The PDK used here is IHP SG13G2 with a modified .lib file: the timing, capacitance and power values were changed, while the .lef, .gds and wire RC files are unchanged. All results below are for the modified .lib, and differ from what the original PDK gives.

## src/rtl/ws2812b_pkg.sv

```systemverilog
// Shared WS2812B definitions: register map, status bit positions, receiver
// state encoding and pulse thresholds derived from the clock frequency.
package ws2812b_pkg;

   localparam logic [2:0] ADR_GREEN  = 3'd0;
   localparam logic [2:0] ADR_RED    = 3'd1;
   localparam logic [2:0] ADR_BLUE   = 3'd2;
   localparam logic [2:0] ADR_STATUS = 3'd3;
   localparam logic [2:0] ADR_FRAMES = 3'd4;

   localparam int STAT_NEW         = 0;
   localparam int STAT_ERR_SHORT   = 1;
   localparam int STAT_ERR_LONG    = 2;
   localparam int STAT_ERR_PARTIAL = 3;
   localparam int STAT_BUSY        = 4;

   typedef enum logic [1:0] {
      S_WAIT_RST,
      S_IDLE,
      S_HIGH,
      S_LOW
   } rx_state_t;

   function automatic logic [15:0] t_min(input longint cf);
      return 16'(cf * 2 / 10000000);
   endfunction

   function automatic logic [15:0] t_thr(input longint cf);
      return 16'(cf * 6 / 10000000);
   endfunction

   function automatic logic [15:0] t_max(input longint cf);
      return 16'(cf * 15 / 10000000);
   endfunction

   function automatic logic [15:0] t_rst(input longint cf);
      return 16'(cf / 20000);
   endfunction

endpackage

```

## src/rtl/ws2812b_bit_decoder.sv

```systemverilog
// WS2812B line decoder: synchronizer, phase-width counter and the bit/frame
// state machine. Emits one-cycle bit, frame-end and width-error strobes.
module ws2812b_bit_decoder
   import ws2812b_pkg::*;
#(
   parameter int CLOCK_FREQ = 27000000
) (
   input  logic clk,
   input  logic rst,
   input  logic din,
   output logic bit_valid,
   output logic bit_val,
   output logic frame_end,
   output logic err_short,
   output logic err_long,
   output logic busy,
   output logic din_s
);

   localparam logic [15:0] T_MIN = t_min(CLOCK_FREQ);
   localparam logic [15:0] T_THR = t_thr(CLOCK_FREQ);
   localparam logic [15:0] T_MAX = t_max(CLOCK_FREQ);
   localparam logic [15:0] T_RST = t_rst(CLOCK_FREQ);

   logic [1:0]  r_sync;
   logic        r_din_d;
   logic [15:0] r_cnt;
   rx_state_t   r_state;
   rx_state_t   w_next;
   logic        w_rise;
   logic        w_fall;

   assign din_s  = r_sync[1];
   assign w_rise = r_sync[1] & ~r_din_d;
   assign w_fall = ~r_sync[1] & r_din_d;
   assign busy   = (r_state == S_HIGH) || (r_state == S_LOW);

   // r_cnt holds the number of cycles the current level has lasted before
   // this cycle, so on a falling edge it equals the completed high width.
   always_ff @(posedge clk or posedge rst) begin
      if (rst) begin
         r_sync  <= '0;
         r_din_d <= 1'b0;
         r_cnt   <= '0;
         r_state <= S_WAIT_RST;
      end else begin
         r_sync  <= {r_sync[0], din};
         r_din_d <= r_sync[1];
         if (w_rise || w_fall)
            r_cnt <= 16'd1;
         else if (r_cnt < T_RST)
            r_cnt <= r_cnt + 16'd1;
         r_state <= w_next;
      end
   end

   always_comb begin
      w_next    = r_state;
      bit_valid = 1'b0;
      bit_val   = 1'b0;
      frame_end = 1'b0;
      err_short = 1'b0;
      err_long  = 1'b0;
      case (r_state)
         S_WAIT_RST: if (!r_sync[1] && r_cnt == T_RST) w_next = S_IDLE;
         S_IDLE:     if (w_rise) w_next = S_HIGH;
         S_HIGH: begin
            if (r_cnt > T_MAX) begin
               err_long = 1'b1;
               w_next   = S_WAIT_RST;
            end else if (w_fall) begin
               w_next = S_LOW;
               if (r_cnt < T_MIN) begin
                  err_short = 1'b1;
               end else begin
                  bit_valid = 1'b1;
                  bit_val   = (r_cnt >= T_THR);
               end
            end
         end
         S_LOW: begin
            if (w_rise) begin
               w_next = S_HIGH;
            end else if (r_cnt == T_RST) begin
               frame_end = 1'b1;
               w_next    = S_IDLE;
            end
         end
         default: w_next = S_WAIT_RST;
      endcase
   end

endmodule

```

## src/rtl/wb_ws2812b_rx.sv

```systemverilog
// WS2812B receiver with 8-bit Wishbone register map. Define
// WS2812B_RX_PASSTHRU_EN to forward bits beyond the first 24 on dout.
module wb_ws2812b_rx
   import ws2812b_pkg::*;
#(
   parameter int CLOCK_FREQ = 27000000
) (
   input  logic       clk,
   input  logic       rst,
   input  logic [7:0] wb_adr_i,
   input  logic [7:0] wb_dat_i,
   output logic [7:0] wb_dat_o,
   input  logic       wb_we_i,
   input  logic       wb_cyc_i,
   input  logic       wb_stb_i,
   output logic       wb_ack_o,
   input  logic       din,
   output logic       dout
);

   logic w_bit_valid, w_bit_val, w_frame_end, w_err_short, w_err_long;
   logic w_busy, w_din_s;

   ws2812b_bit_decoder #(.CLOCK_FREQ(CLOCK_FREQ)) u_dec (
      .clk       (clk),
      .rst       (rst),
      .din       (din),
      .bit_valid (w_bit_valid),
      .bit_val   (w_bit_val),
      .frame_end (w_frame_end),
      .err_short (w_err_short),
      .err_long  (w_err_long),
      .busy      (w_busy),
      .din_s     (w_din_s)
   );

   logic [22:0] r_shift;
   logic [4:0]  r_bit_cnt;
   logic        r_fwd;
   logic [7:0]  r_green, r_red, r_blue, r_frames;
   logic        r_new, r_err_short, r_err_long, r_err_partial;
   logic        r_ack;
   logic [7:0]  r_dat;
   logic        w_access, w_last_bit, w_partial;
   logic [3:0]  w_w1c;
   logic [7:0]  w_rd_data;

   assign w_access   = wb_cyc_i & wb_stb_i & ~r_ack;
   assign w_w1c      = (w_access && wb_we_i && wb_adr_i[2:0] == ADR_STATUS) ? wb_dat_i[3:0] : 4'b0;
   assign w_last_bit = w_bit_valid && (r_bit_cnt == 5'd23);
   assign w_partial  = w_frame_end && (r_bit_cnt != 5'd0) && (r_bit_cnt < 5'd24);

   // Bit counter saturates at 24; later bits are only forwarded.
   always_ff @(posedge clk or posedge rst) begin
      if (rst) begin
         r_shift   <= '0;
         r_bit_cnt <= '0;
         r_fwd     <= 1'b0;
         r_green   <= '0;
         r_red     <= '0;
         r_blue    <= '0;
         r_frames  <= '0;
      end else if (w_err_long || w_frame_end) begin
         r_bit_cnt <= '0;
         r_fwd     <= 1'b0;
      end else if (w_bit_valid && r_bit_cnt < 5'd24) begin
         r_shift   <= {r_shift[21:0], w_bit_val};
         r_bit_cnt <= r_bit_cnt + 5'd1;
         if (w_last_bit) begin
            {r_green, r_red, r_blue} <= {r_shift, w_bit_val};
            r_frames <= r_frames + 8'd1;
            r_fwd    <= 1'b1;
         end
      end
   end

   // Hardware set takes priority over a simultaneous write-1-to-clear.
   always_ff @(posedge clk or posedge rst) begin
      if (rst) begin
         r_new         <= 1'b0;
         r_err_short   <= 1'b0;
         r_err_long    <= 1'b0;
         r_err_partial <= 1'b0;
      end else begin
         r_new         <= (r_new & ~w_w1c[STAT_NEW]) | w_last_bit;
         r_err_short   <= (r_err_short & ~w_w1c[STAT_ERR_SHORT]) | w_err_short;
         r_err_long    <= (r_err_long & ~w_w1c[STAT_ERR_LONG]) | w_err_long;
         r_err_partial <= (r_err_partial & ~w_w1c[STAT_ERR_PARTIAL]) | w_partial;
      end
   end

   always_comb begin
      w_rd_data = 8'h00;
      case (wb_adr_i[2:0])
         ADR_GREEN:  w_rd_data = r_green;
         ADR_RED:    w_rd_data = r_red;
         ADR_BLUE:   w_rd_data = r_blue;
         ADR_STATUS: w_rd_data = {3'b000, w_busy, r_err_partial, r_err_long, r_err_short, r_new};
         ADR_FRAMES: w_rd_data = r_frames;
         default:    w_rd_data = 8'h00;
      endcase
   end

   always_ff @(posedge clk or posedge rst) begin
      if (rst) begin
         r_ack <= 1'b0;
         r_dat <= '0;
      end else begin
         r_ack <= w_access;
         if (w_access && !wb_we_i)
            r_dat <= w_rd_data;
      end
   end

   assign wb_ack_o = r_ack;
   assign wb_dat_o = r_dat;

   logic w_unused_bus;
   assign w_unused_bus = ^{wb_adr_i[7:3], wb_dat_i[7:4]};

`ifdef WS2812B_RX_PASSTHRU_EN
   logic r_dout;
   always_ff @(posedge clk or posedge rst) begin
      if (rst)
         r_dout <= 1'b0;
      else
         r_dout <= r_fwd & w_din_s;
   end
   assign dout = r_dout;
`else
   logic w_unused_fwd;
   assign w_unused_fwd = w_din_s & r_fwd;
   assign dout = 1'b0;
`endif

endmodule

```

## config.mk

```make
export PLATFORM = ihp-sg13g2
export DESIGN_NAME = wb_ws2812b_rx
export DESIGN_NICKNAME = d
export VERILOG_FILES = /design/src/rtl/ws2812b_pkg.sv /design/src/rtl/ws2812b_bit_decoder.sv /design/src/rtl/wb_ws2812b_rx.sv
export SDC_FILE = /design/constraint.sdc
export NUM_CORES = 1
export LEC_CHECK = 0
export BUFFER_PORTS_ARGS = -buffer_cell sg13g2_buf_1
export CORE_ASPECT_RATIO = 1.2
export CORE_MARGIN = 24
export CORE_UTILIZATION = 45
export CTS_CLUSTER_DIAMETER = 120
export CTS_CLUSTER_SIZE = 5
export DETAILED_ROUTE_END_ITERATION = 16
export LIB_FILES = /design/modified/sg13g2_stdcell_typ_1p20V_25C.lib
export PLACE_DENSITY = 0.76
export SLEW_MARGIN = 25
export SYNTH_ARGS = -nofsm -noshare
export SYNTH_HDL_FRONTEND = slang
export SYNTH_HIERARCHICAL = 1
export SYNTH_SLANG_ARGS = --single-unit
export TNS_END_PERCENT = 50
```

## constraint.sdc

```tcl
create_clock -name clk -period 2.1 [get_ports clk]
set_clock_uncertainty 0.15 [all_clocks]
set_input_delay 0.315 -clock clk [delete_from_list [all_inputs] [get_ports clk]]
set_output_delay 0.315 -clock clk [all_outputs]
set_load 0.02 [all_outputs]
```

## ihp-sg13g2_excerpts/config.mk

```make
# From ihp-sg13g2/config.mk (excerpt)
# A value set with ?= is a default, which the design's own settings replace.
export DONT_USE_CELLS += \
sg13g2_lgcp_1 \
sg13g2_sighold \
sg13g2_slgcp_1 \
sg13g2_dfrbp_2
export CORE_MARGIN ?= 17.5
export PLACE_DENSITY ?= 0.65
export MIN_ROUTING_LAYER    ?= Metal2
export MAX_ROUTING_LAYER    ?= Metal5
```

## ihp-sg13g2_excerpts/tech.lef

```lef
# From ihp-sg13g2/lef/sg13g2_tech.lef (excerpt)
LAYER Metal2
  TYPE ROUTING ;
  DIRECTION VERTICAL ;
  PITCH 0.48 ;
  WIDTH 0.20 ;
END Metal2
LAYER Metal3
  TYPE ROUTING ;
  DIRECTION HORIZONTAL ;
  PITCH 0.42 ;
  WIDTH 0.20 ;
END Metal3
LAYER Metal4
  TYPE ROUTING ;
  DIRECTION VERTICAL ;
  PITCH 0.48 ;
  WIDTH 0.20 ;
END Metal4
LAYER Metal5
  TYPE ROUTING ;
  DIRECTION HORIZONTAL ;
  PITCH 0.42 ;
  WIDTH 0.20 ;
END Metal5
# From ihp-sg13g2/lef/sg13g2_stdcell.lef (excerpt)
SITE CoreSite
  CLASS CORE ;
  SIZE 0.48 BY 3.78 ;
END CoreSite
```

## ihp-sg13g2_excerpts/setRC.tcl

```tcl
# From ihp-sg13g2/setRC.tcl (excerpt)
# Resistance in kohm and capacitance in pF, per um of wire. Final timing uses extracted values instead.
set_layer_rc -layer Metal2 -resistance 2.53519E-03 -capacitance 1.69121E-04
set_layer_rc -layer Metal3 -resistance 1.54329E-03 -capacitance 1.82832E-04
set_layer_rc -layer Metal4 -resistance 6.31424E-04 -capacitance 1.66454E-04
set_layer_rc -layer Metal5 -resistance 6.84051E-04 -capacitance 8.57431E-05
set_wire_rc -signal -resistance 2.07259E-03 -capacitance 1.73072E-04
set_wire_rc -clock -resistance 2.48603E-03 -capacitance 1.44812E-04
```

## ihp-sg13g2_excerpts/modified/cells.lib

```liberty
/* Modified .lib (not the original IHP SG13G2 values) */
/* An excerpt, not the whole library; the values are the modified ones that the flow read. Cells:
   for some kinds of gate, the type with the most instances after synthesis of run 1. It also covers
   part of the worst setup path after synthesis of run 1. Some of that path's arcs have their delay
   table, with only the index points near the path's slews and loads. Where several tables fit an
   arc's edges, the slowest sets its delay; tables that set no delay on this path are left out. The
   other tables are samples, cut to their first index points. Other cells, attributes and tables are
   omitted. */
/* /design/modified/sg13g2_stdcell_typ_1p20V_25C.lib (modified) */
library (sg13g2_stdcell_typ_1p20V_25C) {
  delay_model : table_lookup;
  capacitive_load_unit (1,pf);
  leakage_power_unit : "1pW";
  time_unit : "1ns";
  voltage_unit : "1V";
  nom_voltage : 1.2;
  power_lut_template (POWER_7x7ds1) {
    variable_1 : input_transition_time;
    variable_2 : total_output_net_capacitance;
  }
  lu_table_template (TIMING_DELAY_7x7ds1) {
    variable_1 : input_net_transition;
    variable_2 : total_output_net_capacitance;
  }
  power_lut_template (passive_POWER_7x1ds1) {
    variable_1 : input_transition_time;
  }
  cell (sg13g2_a21o_1) {
    area : 12.7008;
    pin (X) {
      direction : "output";
      function : "((A1*A2)+B1)";
      timing () {
        related_pin : "A2";
        timing_sense : positive_unate;
        timing_type : combinational;
        when : "!B1";
        cell_fall (TIMING_DELAY_7x7ds1) {
          index_1 ("0.0186, 0.0966, 0.174");
          index_2 ("0.001, 0.0234, 0.039");
          values ( \
            "0.0583207, 0.0957191, 0.116704", \
            "0.0764463, 0.114226, 0.135175", \
            "0.0890607, 0.127639, 0.14876" \
          );
        }
      }
    }
    pin (A1) {
      direction : "input";
      capacitance : 0.00288063;
      rise_capacitance : 0.00287258;
      fall_capacitance : 0.0028887;
    }
    pin (A2) {
      direction : "input";
      capacitance : 0.00297578;
      rise_capacitance : 0.00302247;
      fall_capacitance : 0.00292908;
    }
    pin (B1) {
      direction : "input";
      capacitance : 0.00278953;
      rise_capacitance : 0.00285772;
      fall_capacitance : 0.00272135;
    }
  }
  cell (sg13g2_a21oi_1) {
    area : 9.072;
    cell_leakage_power : 103.029;
    pin (Y) {
      direction : "output";
      function : "!((A1*A2)+B1)";
    }
    pin (A1) {
      direction : "input";
      capacitance : 0.00319476;
      rise_capacitance : 0.00316508;
      fall_capacitance : 0.00322444;
    }
    pin (A2) {
      direction : "input";
      capacitance : 0.00323246;
      rise_capacitance : 0.00328157;
      fall_capacitance : 0.00318335;
    }
    pin (B1) {
      direction : "input";
      capacitance : 0.00305099;
      rise_capacitance : 0.00312573;
      fall_capacitance : 0.00297626;
    }
  }
  cell (sg13g2_and2_1) {
    area : 9.072;
    cell_leakage_power : 63.3006;
    pin (X) {
      direction : "output";
      function : "(A*B)";
      timing () {
        related_pin : "A";
        timing_sense : positive_unate;
        timing_type : combinational;
        cell_rise (TIMING_DELAY_7x7ds1) {
          index_1 ("0.0186, 0.0966");
          index_2 ("0.001, 0.0234, 0.039");
          values ( \
            "0.0662975, 0.135082, 0.178785", \
            "0.0984872, 0.168245, 0.211872" \
          );
        }
      }
    }
    pin (A) {
      direction : "input";
      capacitance : 0.00300022;
      rise_capacitance : 0.00300236;
      fall_capacitance : 0.00299807;
    }
    pin (B) {
      direction : "input";
      capacitance : 0.00299262;
      rise_capacitance : 0.00305561;
      fall_capacitance : 0.00292963;
    }
  }
  cell (sg13g2_buf_8) {
    area : 23.5872;
    cell_leakage_power : 415.614;
    pin (X) {
      direction : "output";
      function : "A";
      timing () {
        related_pin : "A";
        timing_sense : positive_unate;
        timing_type : combinational;
        cell_rise (TIMING_DELAY_7x7ds1) {
          index_1 ("0.0966, 0.174, 0.3294");
          index_2 ("0.001, 0.1872");
          values ( \
            "0.0889946, 0.15931", \
            "0.112362, 0.184543", \
            "0.146152, 0.222573" \
          );
        }
      }
    }
    pin (A) {
      direction : "input";
      capacitance : 0.00822315;
      rise_capacitance : 0.0083605;
      fall_capacitance : 0.00808581;
    }
  }
  cell (sg13g2_dfrbpq_1) {
    area : 48.9888;
    cell_leakage_power : 290.994;
    pin (Q) {
      direction : "output";
      function : "IQ";
      timing () {
        related_pin : "CLK";
        timing_sense : non_unate;
        timing_type : rising_edge;
        cell_fall (TIMING_DELAY_7x7ds1) {
          index_1 ("0.0186, 0.0966");
          index_2 ("0.001, 0.0234");
          values ( \
            "0.0971996, 0.131744", \
            "0.120893, 0.155517" \
          );
        }
      }
    }
    pin (CLK) {
      direction : "input";
      capacitance : 0.00382216;
      rise_capacitance : 0.0040977;
      fall_capacitance : 0.00350069;
      internal_power () {
        rise_power (passive_POWER_7x1ds1) {
          index_1 ("0.0186, 0.0966");
          values ( \
            "0.0111573, 0.0107671" \
          );
        }
      }
    }
    pin (D) {
      direction : "input";
      capacitance : 0.00195908;
      rise_capacitance : 0.00194515;
      fall_capacitance : 0.00197301;
    }
    pin (RESET_B) {
      direction : "input";
      capacitance : 0.00701959;
      rise_capacitance : 0.00703329;
      fall_capacitance : 0.00700816;
    }
    ff (IQ,IQN) {
      clear : "RESET_B'";
      clocked_on : "CLK";
      next_state : "D";
    }
  }
  cell (sg13g2_inv_1) {
    area : 5.4432;
    cell_leakage_power : 53.5527;
    pin (Y) {
      direction : "output";
      function : "!(A)";
      timing () {
        related_pin : "A";
        timing_sense : negative_unate;
        timing_type : combinational;
        cell_rise (TIMING_DELAY_7x7ds1) {
          index_1 ("0.0186, 0.0966, 0.174");
          index_2 ("0.001, 0.0234");
          values ( \
            "0.0178913, 0.0738603", \
            "0.0346551, 0.11082", \
            "0.0430296, 0.140096" \
          );
        }
      }
    }
    pin (A) {
      direction : "input";
      capacitance : 0.00260938;
      rise_capacitance : 0.00265647;
      fall_capacitance : 0.0025623;
    }
  }
  cell (sg13g2_mux2_1) {
    area : 18.144;
    cell_leakage_power : 118.243;
    pin (X) {
      direction : "output";
      function : "(!S*A0)+(S*A1)";
      timing () {
        related_pin : "A0";
        timing_sense : positive_unate;
        timing_type : combinational;
        cell_rise (TIMING_DELAY_7x7ds1) {
          index_1 ("0.0186, 0.0966");
          index_2 ("0.001, 0.0234, 0.039");
          values ( \
            "0.0544337, 0.103091, 0.133675", \
            "0.0789026, 0.127789, 0.15844" \
          );
        }
      }
      internal_power () {
        related_pin : "S";
        rise_power (POWER_7x7ds1) {
          index_1 ("0.0186, 0.0966");
          index_2 ("0.001, 0.0234");
          values ( \
            "0.00671681, 0.00699845", \
            "0.00664922, 0.00691658" \
          );
        }
      }
    }
    pin (A0) {
      direction : "input";
      capacitance : 0.00264152;
      rise_capacitance : 0.00268186;
      fall_capacitance : 0.00260118;
    }
    pin (A1) {
      direction : "input";
      capacitance : 0.00274038;
      rise_capacitance : 0.00278056;
      fall_capacitance : 0.0027002;
    }
    pin (S) {
      direction : "input";
      capacitance : 0.00479779;
      rise_capacitance : 0.00484176;
      fall_capacitance : 0.00475383;
    }
  }
  cell (sg13g2_nand2_1) {
    area : 7.2576;
    cell_leakage_power : 37.373;
    pin (Y) {
      direction : "output";
      function : "!(A*B)";
    }
    pin (A) {
      direction : "input";
      capacitance : 0.00297251;
      rise_capacitance : 0.00301547;
      fall_capacitance : 0.00292955;
    }
    pin (B) {
      direction : "input";
      capacitance : 0.00306746;
      rise_capacitance : 0.00318891;
      fall_capacitance : 0.00294601;
    }
  }
  cell (sg13g2_nand3_1) {
    area : 9.072;
    pin (Y) {
      direction : "output";
      function : "!(A*B*C)";
      timing () {
        related_pin : "B";
        timing_sense : negative_unate;
        timing_type : combinational;
        cell_fall (TIMING_DELAY_7x7ds1) {
          index_1 ("0.0186, 0.0966");
          index_2 ("0.001, 0.0234, 0.039");
          values ( \
            "0.0346546, 0.122618, 0.183069", \
            "0.0515456, 0.144992, 0.205748" \
          );
        }
      }
    }
    pin (A) {
      direction : "input";
      capacitance : 0.00296616;
      rise_capacitance : 0.00300321;
      fall_capacitance : 0.00292911;
    }
    pin (B) {
      direction : "input";
      capacitance : 0.00309977;
      rise_capacitance : 0.00320836;
      fall_capacitance : 0.00299119;
    }
    pin (C) {
      direction : "input";
      capacitance : 0.00306855;
      rise_capacitance : 0.00319326;
      fall_capacitance : 0.00294383;
    }
  }
  cell (sg13g2_nor2_1) {
    area : 7.2576;
    cell_leakage_power : 42.291;
    pin (Y) {
      direction : "output";
      function : "!(A+B)";
      timing () {
        related_pin : "B";
        timing_sense : negative_unate;
        timing_type : combinational;
        cell_rise (TIMING_DELAY_7x7ds1) {
          index_1 ("0.0186, 0.0966, 0.174");
          index_2 ("0.001, 0.0234");
          values ( \
            "0.019494, 0.0923362", \
            "0.0320751, 0.111753", \
            "0.0388708, 0.130047" \
          );
        }
      }
      internal_power () {
        related_pin : "B";
        rise_power (POWER_7x7ds1) {
          index_1 ("0.0186, 0.0966, 0.174");
          index_2 ("0.001, 0.0234");
          values ( \
            "0.00261938, 0.0031093", \
            "0.00252156, 0.00281228", \
            "0.00270225, 0.00278635" \
          );
        }
      }
    }
    pin (A) {
      direction : "input";
      capacitance : 0.00392248;
      rise_capacitance : 0.00388571;
      fall_capacitance : 0.00395924;
    }
    pin (B) {
      direction : "input";
      capacitance : 0.00376559;
      rise_capacitance : 0.00386067;
      fall_capacitance : 0.00367049;
    }
  }
  cell (sg13g2_o21ai_1) {
    area : 9.072;
    cell_leakage_power : 78.5168;
    pin (Y) {
      direction : "output";
      function : "!((A1+A2)*B1)";
      timing () {
        related_pin : "A1";
        timing_sense : negative_unate;
        timing_type : combinational;
        cell_rise (TIMING_DELAY_7x7ds1) {
          index_1 ("0.0186, 0.0966, 0.174");
          index_2 ("0.001, 0.0234");
          values ( \
            "0.0601573, 0.201264", \
            "0.0858135, 0.230429", \
            "0.102496, 0.255389" \
          );
        }
      }
    }
    pin (A1) {
      direction : "input";
      capacitance : 0.00455159;
      rise_capacitance : 0.00467664;
      fall_capacitance : 0.00442654;
    }
    pin (A2) {
      direction : "input";
      capacitance : 0.00450981;
      rise_capacitance : 0.00476218;
      fall_capacitance : 0.00425744;
    }
    pin (B1) {
      direction : "input";
      capacitance : 0.004333;
      rise_capacitance : 0.00445449;
      fall_capacitance : 0.00421151;
    }
  }
  cell (sg13g2_or3_1) {
    area : 12.7008;
    cell_leakage_power : 68.2769;
    pin (X) {
      direction : "output";
      function : "(A+B+C)";
      timing () {
        related_pin : "A";
        timing_sense : positive_unate;
        timing_type : combinational;
        cell_fall (TIMING_DELAY_7x7ds1) {
          index_1 ("0.0186, 0.0966, 0.174");
          index_2 ("0.001, 0.0234, 0.039");
          values ( \
            "0.132965, 0.207909, 0.245782", \
            "0.159973, 0.235072, 0.273302", \
            "0.178827, 0.255109, 0.293378" \
          );
        }
      }
    }
    pin (A) {
      direction : "input";
      capacitance : 0.00350221;
      rise_capacitance : 0.00351649;
      fall_capacitance : 0.00348794;
    }
    pin (B) {
      direction : "input";
      capacitance : 0.0034123;
      rise_capacitance : 0.00346191;
      fall_capacitance : 0.00336269;
    }
    pin (C) {
      direction : "input";
      capacitance : 0.00324416;
      rise_capacitance : 0.00337418;
      fall_capacitance : 0.00311415;
    }
  }
  cell (sg13g2_tielo) {
    area : 7.2576;
    cell_leakage_power : 46.2784;
    pin (L_LO) {
      direction : "output";
      function : "0";
    }
  }
  cell (sg13g2_xnor2_1) {
    area : 14.5152;
    cell_leakage_power : 136.337;
    pin (Y) {
      direction : "output";
      function : "!(A^B)";
      timing () {
        related_pin : "B";
        timing_sense : positive_unate;
        timing_type : combinational;
        when : "A";
        cell_fall (TIMING_DELAY_7x7ds1) {
          index_1 ("0.0186, 0.0966");
          index_2 ("0.001, 0.0234");
          values ( \
            "0.0589907, 0.133816", \
            "0.0852456, 0.162049" \
          );
        }
      }
    }
    pin (A) {
      direction : "input";
      capacitance : 0.00601532;
      rise_capacitance : 0.00605083;
      fall_capacitance : 0.0059798;
    }
    pin (B) {
      direction : "input";
      capacitance : 0.00544449;
      rise_capacitance : 0.00546728;
      fall_capacitance : 0.0054217;
    }
  }
}
```

(results with the modified .lib)
* Word-level counts from Yosys, hierarchy flattened
Cells that the tools add are included.
** Cells by class
- Magnitude comparators :: 5
- Eq/ne operators :: 13
- Multiplexer cells :: 30
- Add/subtract/negate cells :: 3
- Bitwise operators :: 20
- Reduce and logical (&&, ||, !) cells :: 21
** Operator list (count)
- $pmux W8 S5 :: 1
- $mux W16 :: 2
- $mux W1 :: 17
- $add A16 B1 Y16 const B :: 1
- $eq A16 B11 Y1 const B :: 1
- $ge A16 B5 Y1 const B :: 1
- $gt A16 B6 Y1 const B :: 1
- $lt A16 B11 Y1 const B :: 1
- $lt A16 B3 Y1 const B :: 1
- $mux W2 :: 6
- $mux W5 :: 2
- $add A8 B1 Y8 const B :: 1
- $and A1 B1 Y1 :: 8
- $logic_and A1 B1 Y1 :: 8
- $not A1 Y1 :: 8
- $pmux W2 S4 :: 1
- $eq A3 B2 Y1 const B :: 2
- $ne A3 B2 Y1 const B :: 2
- $add A5 B1 Y5 const B :: 1
- $eq A5 B5 Y1 const B :: 1
- $lt A5 B5 Y1 const B :: 1
- $reduce_bool A5 Y1 :: 1
- $eq A2 B2 Y1 const B :: 2
- $mux W4 :: 1
- other kinds (13) :: 21
** Storage, ports and cells
- Word-level logic and storage cells :: 108
- Output and inout port bits :: 10
- Flip-flop bits (word level) :: 94

* Logic depth before layout (Yosys ltp)
Gate-level depths: netlist of run 1.
- Word-level depth :: 8
- Depth in mapped cells :: 10
- Mapped depth without buffers :: 9

* By module
Netlist of run 1, hierarchy kept.
** By module, submodules not included
- wb_ws2812b_rx :: sequential area each 3576.2 um^2, cells an instance 251, instances 1, area each 5891.1 um^2
- ws2812b_bit_decoder :: sequential area each 1028.8 um^2, cells an instance 117, instances 1, area each 1966.8 um^2

* Worst setup path after synthesis of run 1
Ideal clock, no wire load.
- Path type :: flip-flop to flip-flop
- Start point :: register u_dec.r_cnt[0]
- End point :: register r_frames[5]
- Clock period less this slack :: 1.283 ns
- Path slack :: 0.817 ns
- Data arrival time :: 1.056 ns
- Library setup time :: 0.076 ns
- Cell stages (with the launch flop) :: 11
- Path buffers :: 1
- Required time :: 1.874 ns
- Cell sequence :: dfrbpq_1 or3_1 a21o_1 a21oi_1 nand2_1 nor2_1 nand4_1 nor3_2 buf_8 nand3_1 xnor2_1
** Between the ends
- Longest elaborated chain between the ends :: 7
** RTL lines
- from (decl) :: line ws2812b_bit_decoder.sv:27 : logic [15:0] r_cnt;
- from (signal assigned) :: line ws2812b_bit_decoder.sv:52 : r_cnt <= r_cnt + 16'd1;
- $lt A16 B3 Y1 :: line ws2812b_bit_decoder.sv:73 : if (r_cnt < T_MIN) begin
- $mux W1 :: line ws2812b_bit_decoder.sv:73
- $mux W1 :: line ws2812b_bit_decoder.sv:71 : end else if (w_fall) begin
- $mux W1 * :: line ws2812b_bit_decoder.sv:68 : if (r_cnt > T_MAX) begin
- $mux W1 * :: line ws2812b_bit_decoder.sv:64 : case (r_state)
- named net w_bit_valid :: line wb_ws2812b_rx.sv:21 : logic w_bit_valid, w_bit_val, w_frame_end, w_err_short, w_err_long;
- $logic_and A1 B1 Y1, on equally long branches :: line wb_ws2812b_rx.sv:50, wb_ws2812b_rx.sv:66
- $reduce_and A3 Y1 (no line) *
- to (signal assigned) :: line wb_ws2812b_rx.sv:71 : r_frames <= r_frames + 8'd1;
- to (decl) :: line wb_ws2812b_rx.sv:40 : logic [7:0] r_green, r_red, r_blue, r_frames;
Mark *: on every way through the listed nets, which the timed path passes. The rest lies on a longest branch.
A chain may end at the register's enable or synchronous reset.

* Final worst setup path of run 1
- Start point :: register u_dec.r_cnt[1]
- End point :: register r_shift[13]
** Between the ends
- Longest elaborated chain between the ends :: 7
** RTL lines
- $eq A16 B11 Y1 :: line ws2812b_bit_decoder.sv:84 : end else if (r_cnt == T_RST) begin
- $mux W1 :: line ws2812b_bit_decoder.sv:84
- $mux W1 :: line ws2812b_bit_decoder.sv:82 : if (w_rise) begin
- $mux W1 :: line ws2812b_bit_decoder.sv:64
- named net w_frame_end :: line wb_ws2812b_rx.sv:21
- $logic_or A1 B1 Y1 :: line wb_ws2812b_rx.sv:63 : end else if (w_err_long || w_frame_end) begin
- $not A1 Y1 (no line)
- $reduce_and A2 Y1 (no line)
- to (signal assigned) :: line wb_ws2812b_rx.sv:67 : r_shift <= {r_shift[21:0], w_bit_val};
- to (decl) :: line wb_ws2812b_rx.sv:37 : logic [22:0] r_shift;
The timed path passes the listed nets, and every way through them passes these cells.

* The excerpt's cells in the synthesized netlist of run 1
** Instances and area
- dfrbpq_1 :: count 94, total area 4604.9 um^2
- mux2_1 :: count 64, total area 1161.2 um^2
- nor2_1 :: count 27, total area 196.0 um^2
- nand2_1 :: count 24, total area 174.2 um^2
- inv_1 :: count 15, total area 81.6 um^2
- a21oi_1 :: count 14, total area 127.0 um^2
- xnor2_1 :: count 12, total area 174.2 um^2
- and2_1 :: count 12, total area 108.9 um^2
- o21ai_1 :: count 12, total area 108.9 um^2
- nand3_1 :: count 10, total area 90.7 um^2
- a21o_1 :: count 7, total area 88.9 um^2
- buf_8 :: count 6, total area 141.5 um^2
- or3_1 :: count 4, total area 50.8 um^2
- tielo :: count 1, total area 7.3 um^2
- other types (18) :: count 66, total area 741.8 um^2
- all cells :: count 368, total area 7857.9 um^2

* Worst setup path after synthesis of run 1, arc by arc
Ideal clock, no wire load.
** Start of the path
- Path type :: flip-flop to flip-flop
- Clock arrival at the launching flip-flop :: 0.0000 ns
** Arcs
- dfrbpq_1 :: arc CLK -> Q, edge in and out rise -> fall, input slew 0.0000 ns, fanout 7, output load 0.0232 pF, cell delay 0.1258 ns
- or3_1 :: arc A -> X, edge in and out fall -> fall, input slew 0.0492 ns, fanout 1, output load 0.0029 pF, cell delay 0.1500 ns
- a21o_1 :: arc A2 -> X, edge in and out fall -> fall, input slew 0.0342 ns, fanout 1, output load 0.0032 pF, cell delay 0.0656 ns
- a21oi_1 :: arc A2 -> Y, edge in and out fall -> rise, input slew 0.0165 ns, fanout 4, output load 0.0133 pF, cell delay 0.0732 ns
- nand2_1 :: arc A -> Y, edge in and out rise -> fall, input slew 0.0806 ns, fanout 2, output load 0.0073 pF, cell delay 0.0514 ns
- nor2_1 :: arc B -> Y, edge in and out fall -> rise, input slew 0.0412 ns, fanout 5, output load 0.0156 pF, cell delay 0.0721 ns
- nand4_1 :: arc D -> Y, edge in and out rise -> fall, input slew 0.0808 ns, fanout 3, output load 0.0139 pF, cell delay 0.1351 ns
- nor3_2 :: arc B -> Y, edge in and out fall -> rise, input slew 0.1215 ns, fanout 6, output load 0.0347 pF, cell delay 0.1378 ns
- buf_8 :: arc A -> X, edge in and out rise -> rise, input slew 0.1386 ns, fanout 10, output load 0.0415 pF, cell delay 0.1172 ns
- nand3_1 :: arc B -> Y, edge in and out rise -> fall, input slew 0.0371 ns, fanout 1, output load 0.0054 pF, cell delay 0.0563 ns
- xnor2_1 :: arc B -> Y, edge in and out fall -> fall, input slew 0.0475 ns, fanout 1, output load 0.0020 pF, cell delay 0.0720 ns
** End of the path
- Data arrival time :: 1.0564 ns
- Required time :: 1.8739 ns
- Path slack :: 0.8174 ns

(results with the modified .lib)
==> results of run 1 <==
## cells in the final DEF (no fill, tap or decap), drive strengths merged, types with 6 or more instances in the layout
cell type,n
a22oi,7
and2,12
xnor2,12
o21ai,12
a21oi,14
nand3b,7
nand3,10
nor4,8
nand2,25
nor3,7
a21o,7
dfrbpq,94
inv,15
nor2,27
mux2,64
nand4,6
buf,70
## cell type report
cell class	instances	area, sq um
timing repair buffer	53	402.8
clock buffer	19	778.4
multi-input combinational	245	2954
inverter	15	81.65
sequential	94	4605
tie	1	7.258
fill	857	8021
## metal layers
layer,up-vias,wire length (um),part of all wire (%),GRT usage (%)
Metal3,58,4872,42,7.629
Metal5,-,0,0,0
Metal2,1296,6389,55,13.85
Metal1,1478,-,-,-
Metal4,0,442,3.8,0
## cell families after synthesis
group | after synthesis
and+or+nand+nor | 121
DFF | 94
muxes | 64
AOI/OAI and AO/OA | 43
buffers and inverters | 28
xor gates and xnor gates | 17
other | 1
## registers in the layout (all words and copies together), names as in the netlist
signal / count
r_err_long: 1
r_new: 1
u_dec/r_state: 2
u_dec/r_din_d: 1
wb_ack_o: 1
u_dec/r_sync: 2
r_bit_cnt: 5
wb_dat_o: 8
r_err_short: 1
r_green: 8
u_dec/r_cnt: 16
r_red: 8
r_blue: 8
r_frames: 8
r_err_partial: 1
r_shift: 23
## metrics by stage
stage               power (mW)  cell area (sq um)  utilization, %  setup WS [ns]  hold WS, ns
floorplan                2.606               7858               -        0.09038     -0.03447
global placement         2.639               8018           47.58         0.5237     -0.03390
detailed placement       2.645               8018           47.58         0.5044     -0.03411
CTS                      4.412               8829           52.40         0.5040      0.02086
global route             4.494               8829           52.40         0.3782      0.02621
finish                   4.384               8829           52.40         0.4942      0.01924
## worst max-delay path, stage by stage, from the launching register on
cell,delay (ns)
sg13g2_dfrbpq_1,0.16
sg13g2_nand2_1,0.07
sg13g2_nor3_1,0.06
sg13g2_nand4_1,0.17
sg13g2_nor3_1,0.11
sg13g2_or2_1,0.21
sg13g2_or2_1,0.23
sg13g2_buf_1,0.22
sg13g2_mux2_1,0.15
## power by group
group	switching [mW]	internal (mW)	total [mW]
Clock	0.575	1.18	1.76
Sequential	0.0185	2.48	2.50
Combinational	0.0856	0.0438	0.130
## cell usage after synthesis (all sizes together)
library cell / number
o21ai: 12
nor2: 27
dfrbpq: 94
and2: 12
buf: 13
a22oi: 7
nand3b: 7
a21o: 7
a21oi: 14
nand3: 10
a221oi: 3
mux2: 64
inv: 15
nand4: 6
nand2b: 5
tielo: 1
or3: 5
nor3: 7
nor4: 8
and4: 1
or2: 4
xnor2: 12
nand2: 25
xor2: 5
nor2b: 4
## path summary, 6_finish.rpt
path	from	endpoint	slack [ns]	cells past startpoint
worst min register to register	u_dec/r_sync[1]	u_dec/r_din_d	0.02	0
max in group asynchronous	rst	r_shift[19]	1.09	4
worst min-delay path	u_dec/r_sync[1]	u_dec/r_din_d	0.02	0
min in group asynchronous	rst	r_shift[0]	0.17	2
worst max register to register	u_dec/r_cnt[1]	r_shift[13]	0.49	8
worst max-delay path	u_dec/r_cnt[1]	r_shift[13]	0.49	8
==> run_results.csv, run 1 <==
group,metric,value,unit
status,outcome,"finished, violations left",
status,failed_checks,"fanout limit",
sta,hold_viol,0,
worst_setup_path,cp-start-kind,"flop",
synth,synth_warn,4,
sta,worst_slew_pin_slew,0.2666,ns
cts,post_cts_hold_buffer_count,2,
sta,rsz0062_at_grt,"no",
sta,fmaxAchievable,0.6227,GHz
global_route,overall_overflow_remaining_after_global_route,0,
synth,netlist_instances,368,
floorplanning,die_h,192.8,um
detailed_routing,remaining_drc_errors,0,
cts,cts.repair_timing.setup_buffer_count,0,
floorplanning,core,16850,sq um
synth,synth_nets,390,
worst_setup_path,worst-endpoint-arrival,1.65,ns
detailed_routing,total_wire_length_after_detailed_routing,11700,um
sta,totalNegativeSetupSlack,0,ns
sta,timing.final.setup_violations,0,
global_route,largest_net_degree_at_the_start_of_global_routing,17,
run,timing.max_cap.violations,0,
placed_design,placement.io_buffers,21,
power_and_ir_drop,power_density_cells,496.5,nW/um^2
synth,synth.top_cell.area_share,58.60,%
worst_setup_path,setup.worst_path.class,"reg2reg",
sta,max_slew_margin,89.37,%
sta,layout_min_cycle_time,1.606,ns
synth,synth.mux.area_fraction,14.78,%
detailed_routing,route.antenna.remaining_nets,0,
synth,netlist_area,7858,sq um
global_route,grt_antenna_before_repair,0,
detailed_routing,routed-via-count,2832,
synth,synth_compound_gate_area_share,5.654,%
layout,areaGrowthSynthToFinish,12.35,%
floorplanning,placementRows,37,
detailed_routing,detail_route.vias_per_cell,6.632,
layout,finish.net_count,449,
hold_path,worst_hold_path_type,"reg2reg",
synth,synth.lib_cells_used.distinct,32,
placed_design,placed_cells_incl_taps,406,
worst_setup_path,path_max_fanout,8,
cts,clk-insertion-delay-late,0.28,ns
cts,clk_pin_slew_worst_paths,0.03,ns
power_and_ir_drop,vdd.ir_drop.worst,5.663,mV
power_and_ir_drop,leakage,428.9,nW
synth,synth_top_cells_by_area,"sg13g2_dfrbpq_1, sg13g2_mux2_1, sg13g2_nor2_1, sg13g2_nand2_1, sg13g2_xnor2_1",
synth,synth_xor_area_share,3.140,%
synth,yosys.area_share.simple,14.02,%
cts,cts_buffer_depth,2,
placed_design,routabilityCongestion,0.5044,
synth,count_of_state_elements_after_synthesis,94,
floorplanning,die-area,32510,sq um
detailed_routing,drt_pre_antenna_iters,4,
cts,cts_resized,0,
cts,cts_buffers,17,
sta,number_of_max_fanout_violations_in_the_final_report,1,
synth,synth.largest_area_cell,"sg13g2_dfrbpq_1",
floorplanning,die_w,168.6,um
layout,diodes,0,
worst_setup_path,crit_path_end_kind,"flop",
global_route,gr_usage_total,5.186,%
cts,cts_tree,"built",
layout,drive_above_1_share,5.386,%
cts,clock-root-buffer,"sg13g2_buf_8",
floorplanning,start_util,46.64,%
cts,cts.sinks,94,
cts,cts_htree_levels,4,
sta,period_share,76.47,%
worst_setup_path,cp.required,2.14,ns
global_route,vias_in_the_first_global_route,2875,
detailed_routing,routedWlPerCell,27.41,um
synth,synth.yosys.seq_area_share,58.60,%
detailed_routing,drt_iter0_markers,184,
global_route,grt_first_pass_wirelength,19070,um
synth,postSynthAreaPerCell,21.35,sq um
floorplanning,io_pins,32,
synth,main_combinational_cell_family_by_area_after_synthesis,"multiplexers",
sta,report.final.slew_viol_count,0,
placed_design,hpwlAfterDp,8846,um
floorplanning,tapcell.inserted,0,
layout,post_layout_nonfiller_instances,427,
(Power assumes the default switching activity.)
==> run 2: changes to the inputs <==
PLACE_DENSITY = 0.74   (was 0.76)
clock period = 1.5 ns   (was 2.1 ns; I/O delays follow)
(results with the modified .lib)
==> run 2 against run 1 <==
Compared with the run above:
- largest cell class unchanged
- register-to-register slack worse by 0.40 ns
- die area unchanged
- clock power up 40%
- the flow still finishes with violations (fanout limit)
- setup slack worse by 0.40 ns
- cell count up 5.2%
- sequential power up 40%
- maximum frequency up 14%
- sequential share of layout area down 1.7 points
- worst hold slack better by 0.0040 ns
==> run_results.csv, run 2 (same netlist as run 1, synthesis figures left out) <==
group,metric,value,unit
layout,fillerInstances,875,
cts,post_cts_hold_buffer_count,9,
cts,clock-root-buffer,"sg13g2_buf_8",
placed_design,placement.io_buffers,21,
worst_setup_path,worstReg2RegEnd,"r_blue[7]",
sta,fmaxAchievable,0.7127,GHz
cts,clk_pin_slew_worst_paths,0.03,ns
placed_design,placed_cells_incl_taps,421,
layout,post_layout_nonfiller_instances,449,
detailed_routing,routed-via-count,2813,
detailed_routing,total_wire_length_after_detailed_routing,11550,um
cts,clk-insertion-delay-late,0.28,ns
floorplanning,core,16850,sq um
sta,rsz0062_at_grt,"no",
power_and_ir_drop,report.power.total,6.157,mW
global_route,grt_first_pass_wirelength,18810,um
sta,final_critical_path_setup_slack,0.09682,ns
worst_setup_path,worstPathCellList,"or3_1 > a21o_1 > a21oi_1 > nor2_1 > or2_1 > buf_1 > nor3_2 > buf_1 > mux2_1",
detailed_routing,remaining_drc_errors,0,
layout,post-route-util,54.19,%
layout,areaGrowthSynthToFinish,16.21,%
worst_setup_path,cp-start-kind,"flop",
detailed_routing,drt_iter0_markers,108,
layout,finish.net_count,471,
layout,final_instance_area,9132,sq um
worst_setup_path,setup.worst_path.class,"reg2reg",
detailed_routing,detailroute.wirelength.metal3,4887,um
worst_setup_path,critPathMaxStageDelay,0.21,ns
status,outcome,"finished, violations left",
placed_design,routabilityCongestion,0.5039,
sta,timing.final.setup_violations,0,
cts,cts_resized,0,
worst_setup_path,reg2regPathDepth,9,
hold_path,worst_hold_path_type,"in2reg",
power_and_ir_drop,leakage,411.8,nW
floorplanning,die-area,32510,sq um
floorplanning,die_h,192.8,um
cts,cts_buffers,17,
placed_design,hpwlAfterDp,8776,um
global_route,gr_usage_total,5.150,%
detailed_routing,top_layer_used,"Metal4",
sta,worst_slew_pin_slew,0.2669,ns
layout,commonest_non_fill_non_tap_cell_in_the_layout,"sg13g2_dfrbpq_1",
detailed_routing,route.antenna.remaining_nets,0,
global_route,vias_in_the_first_global_route,2957,
layout,largestRegisters,"r_shift (23), u_dec/r_cnt (16)",
worst_setup_path,crit_path_end_kind,"flop",
sta,layout_min_cycle_time,1.403,ns
floorplanning,io_pins,32,
hold_path,worstHoldPathCells,4,
layout,regMostFlops,"r_shift",
detailed_routing,wl_metal2,6464,um
hold_path,hold_start,"wb_cyc_i",
sta,worst_hold_slack,0.02323,ns
sta,report.final.slew_viol_count,0,
cts,cts.repair_timing.setup_buffer_count,0,
detailed_routing,drt_pre_antenna_iters,4,
cts,cts_tree,"built",
floorplanning,tapcell.inserted,0,
global_route,grt_antenna_before_repair,0,
layout,largest_reg_flops,23,
power_and_ir_drop,vdd.ir_drop.worst,10.68,mV
sta,hold_viol,0,
floorplanning,die_w,168.6,um
sta,number_of_max_fanout_violations_in_the_final_report,1,
worst_setup_path,r2r_setup_slack,0.1,ns
cts,cts_buffer_depth,2,
layout,diodes,0,
global_route,largest_net_degree_at_the_start_of_global_routing,17,
run,timing.max_cap.violations,0,
cts,cts.sinks,94,
worst_setup_path,worst-path-buf-inv,2,
placed_design,placed_cell_area,8207,sq um
sta,period_share,93.55,%
global_route,overall_overflow_remaining_after_global_route,0,
status,failed_checks,"fanout limit",
worst_setup_path,worst_r2r_startpoint,"u_dec/r_cnt[1]",
power_and_ir_drop,power_density_cells,674.2,nW/um^2
detailed_routing,detail_route.vias_per_cell,6.265,
layout,commonest_cells_after_routing_fill_and_taps_aside,"sg13g2_dfrbpq_1, sg13g2_mux2_1, sg13g2_buf_1, sg13g2_nor2_1, sg13g2_nand2_1",
worst_setup_path,worst-endpoint-arrival,1.46,ns
layout,drive_above_1_share,7.795,%
worst_setup_path,path_max_fanout,8,
sta,max_slew_margin,89.36,%
worst_setup_path,critical_path.slowest_cell,"sg13g2_buf_1",
detailed_routing,routedWlPerCell,25.73,um
cts,cts_htree_levels,4,
worst_setup_path,worst_path_most_repeated_cell,"sg13g2_buf_1",
hold_path,timing.hold.worst_endpoint,"wb_dat_o[1]",
worst_setup_path,cp.required,1.55,ns
sta,totalNegativeSetupSlack,0,ns
placed_design,place_ws,0.08687,ns
worst_setup_path,cp_top_family,"simple AND/OR/NAND/NOR gates",
detailed_routing,metal4WireLength,200,um
floorplanning,start_util,46.64,%
floorplanning,placementRows,37,
## run 2: changes by cell type in the layout (fill, tap and decap cells not counted), sizes merged
cell         previous run  this run
buf                    70        85
dlygate4sd3             2         9
## run 2: worst max-delay path by stage
stage	start	end	slack [ns]	cells past startpoint
6_report	u_dec/r_cnt[1]	r_blue[7]	0.1	9
5_1_grt	u_dec/r_cnt[1]	r_blue[7]	0.007	9
4_1_cts	u_dec/r_cnt[1]	r_blue[7]	0.09	9
3_5_place_dp	u_dec/r_cnt[1]	r_blue[7]	0.09	9
3_3_place_gp	u_dec/r_cnt[1]	r_green[3]	0.12	10
2_1_floorplan	u_dec/r_cnt[0]	r_frames[5]	0.22	10
## run 2: worst min-delay path, delay by kind of cell
family	cells	cell delay (ns)
and+or+nand+nor	2	0.10
buffers and inverters	1	0.05
AOI/OAI and AO/OA	1	0.04
## run 2: final cells by class
class | instances | area, sq um | share of cell area [%]
clock buffer | 19 | 778.4 | 8.524
inverter | 15 | 83.46 | 0.9140
multi-input combinational | 245 | 2954 | 32.35
sequential | 94 | 4605 | 50.43
tie | 1 | 7.258 | 0.07948
timing repair buffer | 75 | 704.0 | 7.709
## run 2: power breakdown
group / total [mW] / switching, mW / internal [mW]
registers: 3.49 / 0.0242 / 3.47
clock network: 2.46 / 0.807 / 1.66
logic: 0.199 / 0.124 / 0.0756
## run 2: routing by layer
metal | GRT usage [%] | vias up
Metal1 | - | 1533
Metal2 | 13.50 | 1234
Metal3 | 7.768 | 46
Metal4 | 0 | 0
Metal5 | 0 | -
==> run 3: changes to the inputs <==
PLACE_DENSITY = 0.68   (was 0.74)
(results with the modified .lib)
==> run 3 against run 2 <==
Compared with the run above:
- the flow still finishes with violations (fanout limit)
- sequential power is essentially flat
- flip-flop and latch count unchanged
- combinational power is essentially flat
- largest cell class unchanged
- critical endpoint is now r_frames[1]
==> run_results.csv, run 3 (same netlist as run 1, synthesis figures left out) <==
group,metric,value,unit
status,outcome,"finished, violations left",
status,failed_checks,"fanout limit",
layout,fillerInstances,865,
layout,drive_above_1_share,8.352,%
layout,regMostFlops,"r_shift",
worst_setup_path,cp.required,1.54,ns
worst_setup_path,path_max_fanout,8,
detailed_routing,detailroute.wirelength.metal3,4869,um
detailed_routing,metal4WireLength,312,um
detailed_routing,routed-via-count,2759,
hold_path,worst_hold_path_type,"in2async",
floorplanning,placementRows,37,
sta,worst_hold_slack,0.02676,ns
sta,totalNegativeSetupSlack,0,ns
cts,cts_buffers,17,
detailed_routing,routedWlPerCell,25.59,um
floorplanning,start_util,46.64,%
detailed_routing,total_wire_length_after_detailed_routing,11340,um
cts,clk-insertion-delay-late,0.27,ns
floorplanning,die_h,192.8,um
placed_design,placement.io_buffers,21,
layout,largestRegisters,"r_shift (23), u_dec/r_cnt (16)",
sta,layout_min_cycle_time,1.404,ns
sta,timing.final.setup_violations,0,
sta,hold_viol,0,
floorplanning,die-area,32510,sq um
layout,final_instance_area,9085,sq um
worst_setup_path,worstPathCellList,"or3_1 > a21o_1 > a21oi_1 > nand2_1 > nor2_1 > nand4_1 > nor3_2 > buf_4 > buf_1 > nand2_1 > xnor2_1",
detailed_routing,drt_iter0_markers,118,
cts,cts_htree_levels,4,
worst_setup_path,cp-start-kind,"flop",
power_and_ir_drop,report.power.total,6.159,mW
floorplanning,io_pins,32,
global_route,grt_first_pass_wirelength,18270,um
layout,multiInputGateArea,2954,sq um
layout,post_layout_nonfiller_instances,443,
placed_design,hpwlAfterDp,8643,um
placed_design,placed_cells_incl_taps,414,
worst_setup_path,worst-endpoint-arrival,1.45,ns
sta,max_slew_margin,89.22,%
layout,finish.net_count,465,
sta,report.final.slew_viol_count,0,
worst_setup_path,worst_path_most_repeated_cell,"sg13g2_nand2_1",
detailed_routing,detail_route.vias_per_cell,6.228,
worst_setup_path,critPathMaxStageDelay,0.16,ns
run,timing.max_cap.violations,0,
global_route,overall_overflow_remaining_after_global_route,0,
global_route,largest_net_degree_at_the_start_of_global_routing,17,
cts,clock-root-buffer,"sg13g2_buf_8",
floorplanning,die_w,168.6,um
sta,final_critical_path_setup_slack,0.09601,ns
layout,areaGrowthSynthToFinish,15.61,%
global_route,gr_usage_total,4.974,%
detailed_routing,remaining_drc_errors,0,
cts,cts_buffer_depth,2,
worst_setup_path,critical_path.slowest_cell,"sg13g2_or3_1",
placed_design,routabilityCongestion,0.5007,
layout,post-route-util,53.91,%
detailed_routing,wl_metal2,6153,um
sta,worst_slew_pin_slew,0.2702,ns
layout,largest_reg_flops,23,
cts,cts_tree,"built",
power_and_ir_drop,vdd.ir_drop.worst,4.918,mV
layout,area.sequential,4605,sq um
worst_setup_path,crit_path_end_kind,"flop",
placed_design,placed_cell_area,8147,sq um
detailed_routing,drt_pre_antenna_iters,5,
cts,clk_pin_slew_worst_paths,0.03,ns
detailed_routing,route.antenna.remaining_nets,0,
layout,commonest_cells_after_routing_fill_and_taps_aside,"sg13g2_dfrbpq_1, sg13g2_mux2_1, sg13g2_buf_1, sg13g2_nor2_1, sg13g2_nand2_1",
sta,rsz0062_at_grt,"no",
layout,diodes,0,
sta,number_of_max_fanout_violations_in_the_final_report,1,
floorplanning,core,16850,sq um
cts,cts.sinks,94,
sta,fmaxAchievable,0.7123,GHz
global_route,vias_in_the_first_global_route,2845,
layout,commonest_non_fill_non_tap_cell_in_the_layout,"sg13g2_dfrbpq_1",
power_and_ir_drop,power_density_cells,678.0,nW/um^2
worst_setup_path,setup.worst_path.class,"reg2reg",
floorplanning,tapcell.inserted,0,
global_route,grt_antenna_before_repair,0,
placed_design,place_ws,0.08048,ns
sta,period_share,93.60,%
power_and_ir_drop,leakage,415.5,nW
-- run 3: cell types whose count changed in the layout (fill, tap and decap cells not counted), sizes merged --
cell and change:
buf -6
-- run 3: repair_timing --
| action | in CTS | in global routing |
|---|---|---|
| gates resized for setup | 0 | 1 |
| hold buffers | 9 | 0 |
| endpoints found under the setup margin | 0 | 22 |
| endpoints found under the hold margin | 10 | 0 |
| setup buffers | 0 | 1 |
-- run 3: area by class of cell --
class | count | share of cell area [%]
Clock buffer | 19 | 8.568
Multi-Input combinational cell | 245 | 32.51
Sequential cell | 94 | 50.69
Tie cell | 1 | 0.07989
Timing Repair Buffer | 69 | 7.230
Inverter | 15 | 0.9187
-- run 3: where the power goes --
part	total, mW	switching (mW)	internal (mW)
sequential	3.49	0.0237	3.47
combinational	0.199	0.123	0.0757
clock	2.47	0.811	1.66
-- run 3: worst paths after layout --
check | from | cells after the start | slack [ns] | to
worst max-delay path | u_dec/r_cnt[1] | 11 | 0.1 | r_frames[1]
max in group asynchronous | rst | 4 | 0.75 | r_red[3]
worst min register to register | wb_dat_o[0] | 2 | 0.03 | wb_dat_o[0]
worst max register to register | u_dec/r_cnt[1] | 11 | 0.1 | r_frames[1]
worst min-delay path | rst | 2 | 0.03 | r_err_partial
min in group clk | wb_dat_o[0] | 2 | 0.03 | wb_dat_o[0]
-- run 3: critical path: cells and delay by family, from the launching register on --
family	cells	cell delay (ns)
AND/OR/NAND/NOR	6	0.56
buffers and inverters	2	0.23
AO/OA/AOI/OAI	2	0.16
XOR/XNOR	1	0.07
flip-flops	1	0.15
-- run 3: metal layers --
layer	GRT usage (%)	share of wire, %
Metal5	0	0
Metal4	0	2.8
Metal3	7.704	43
Metal2	12.78	54
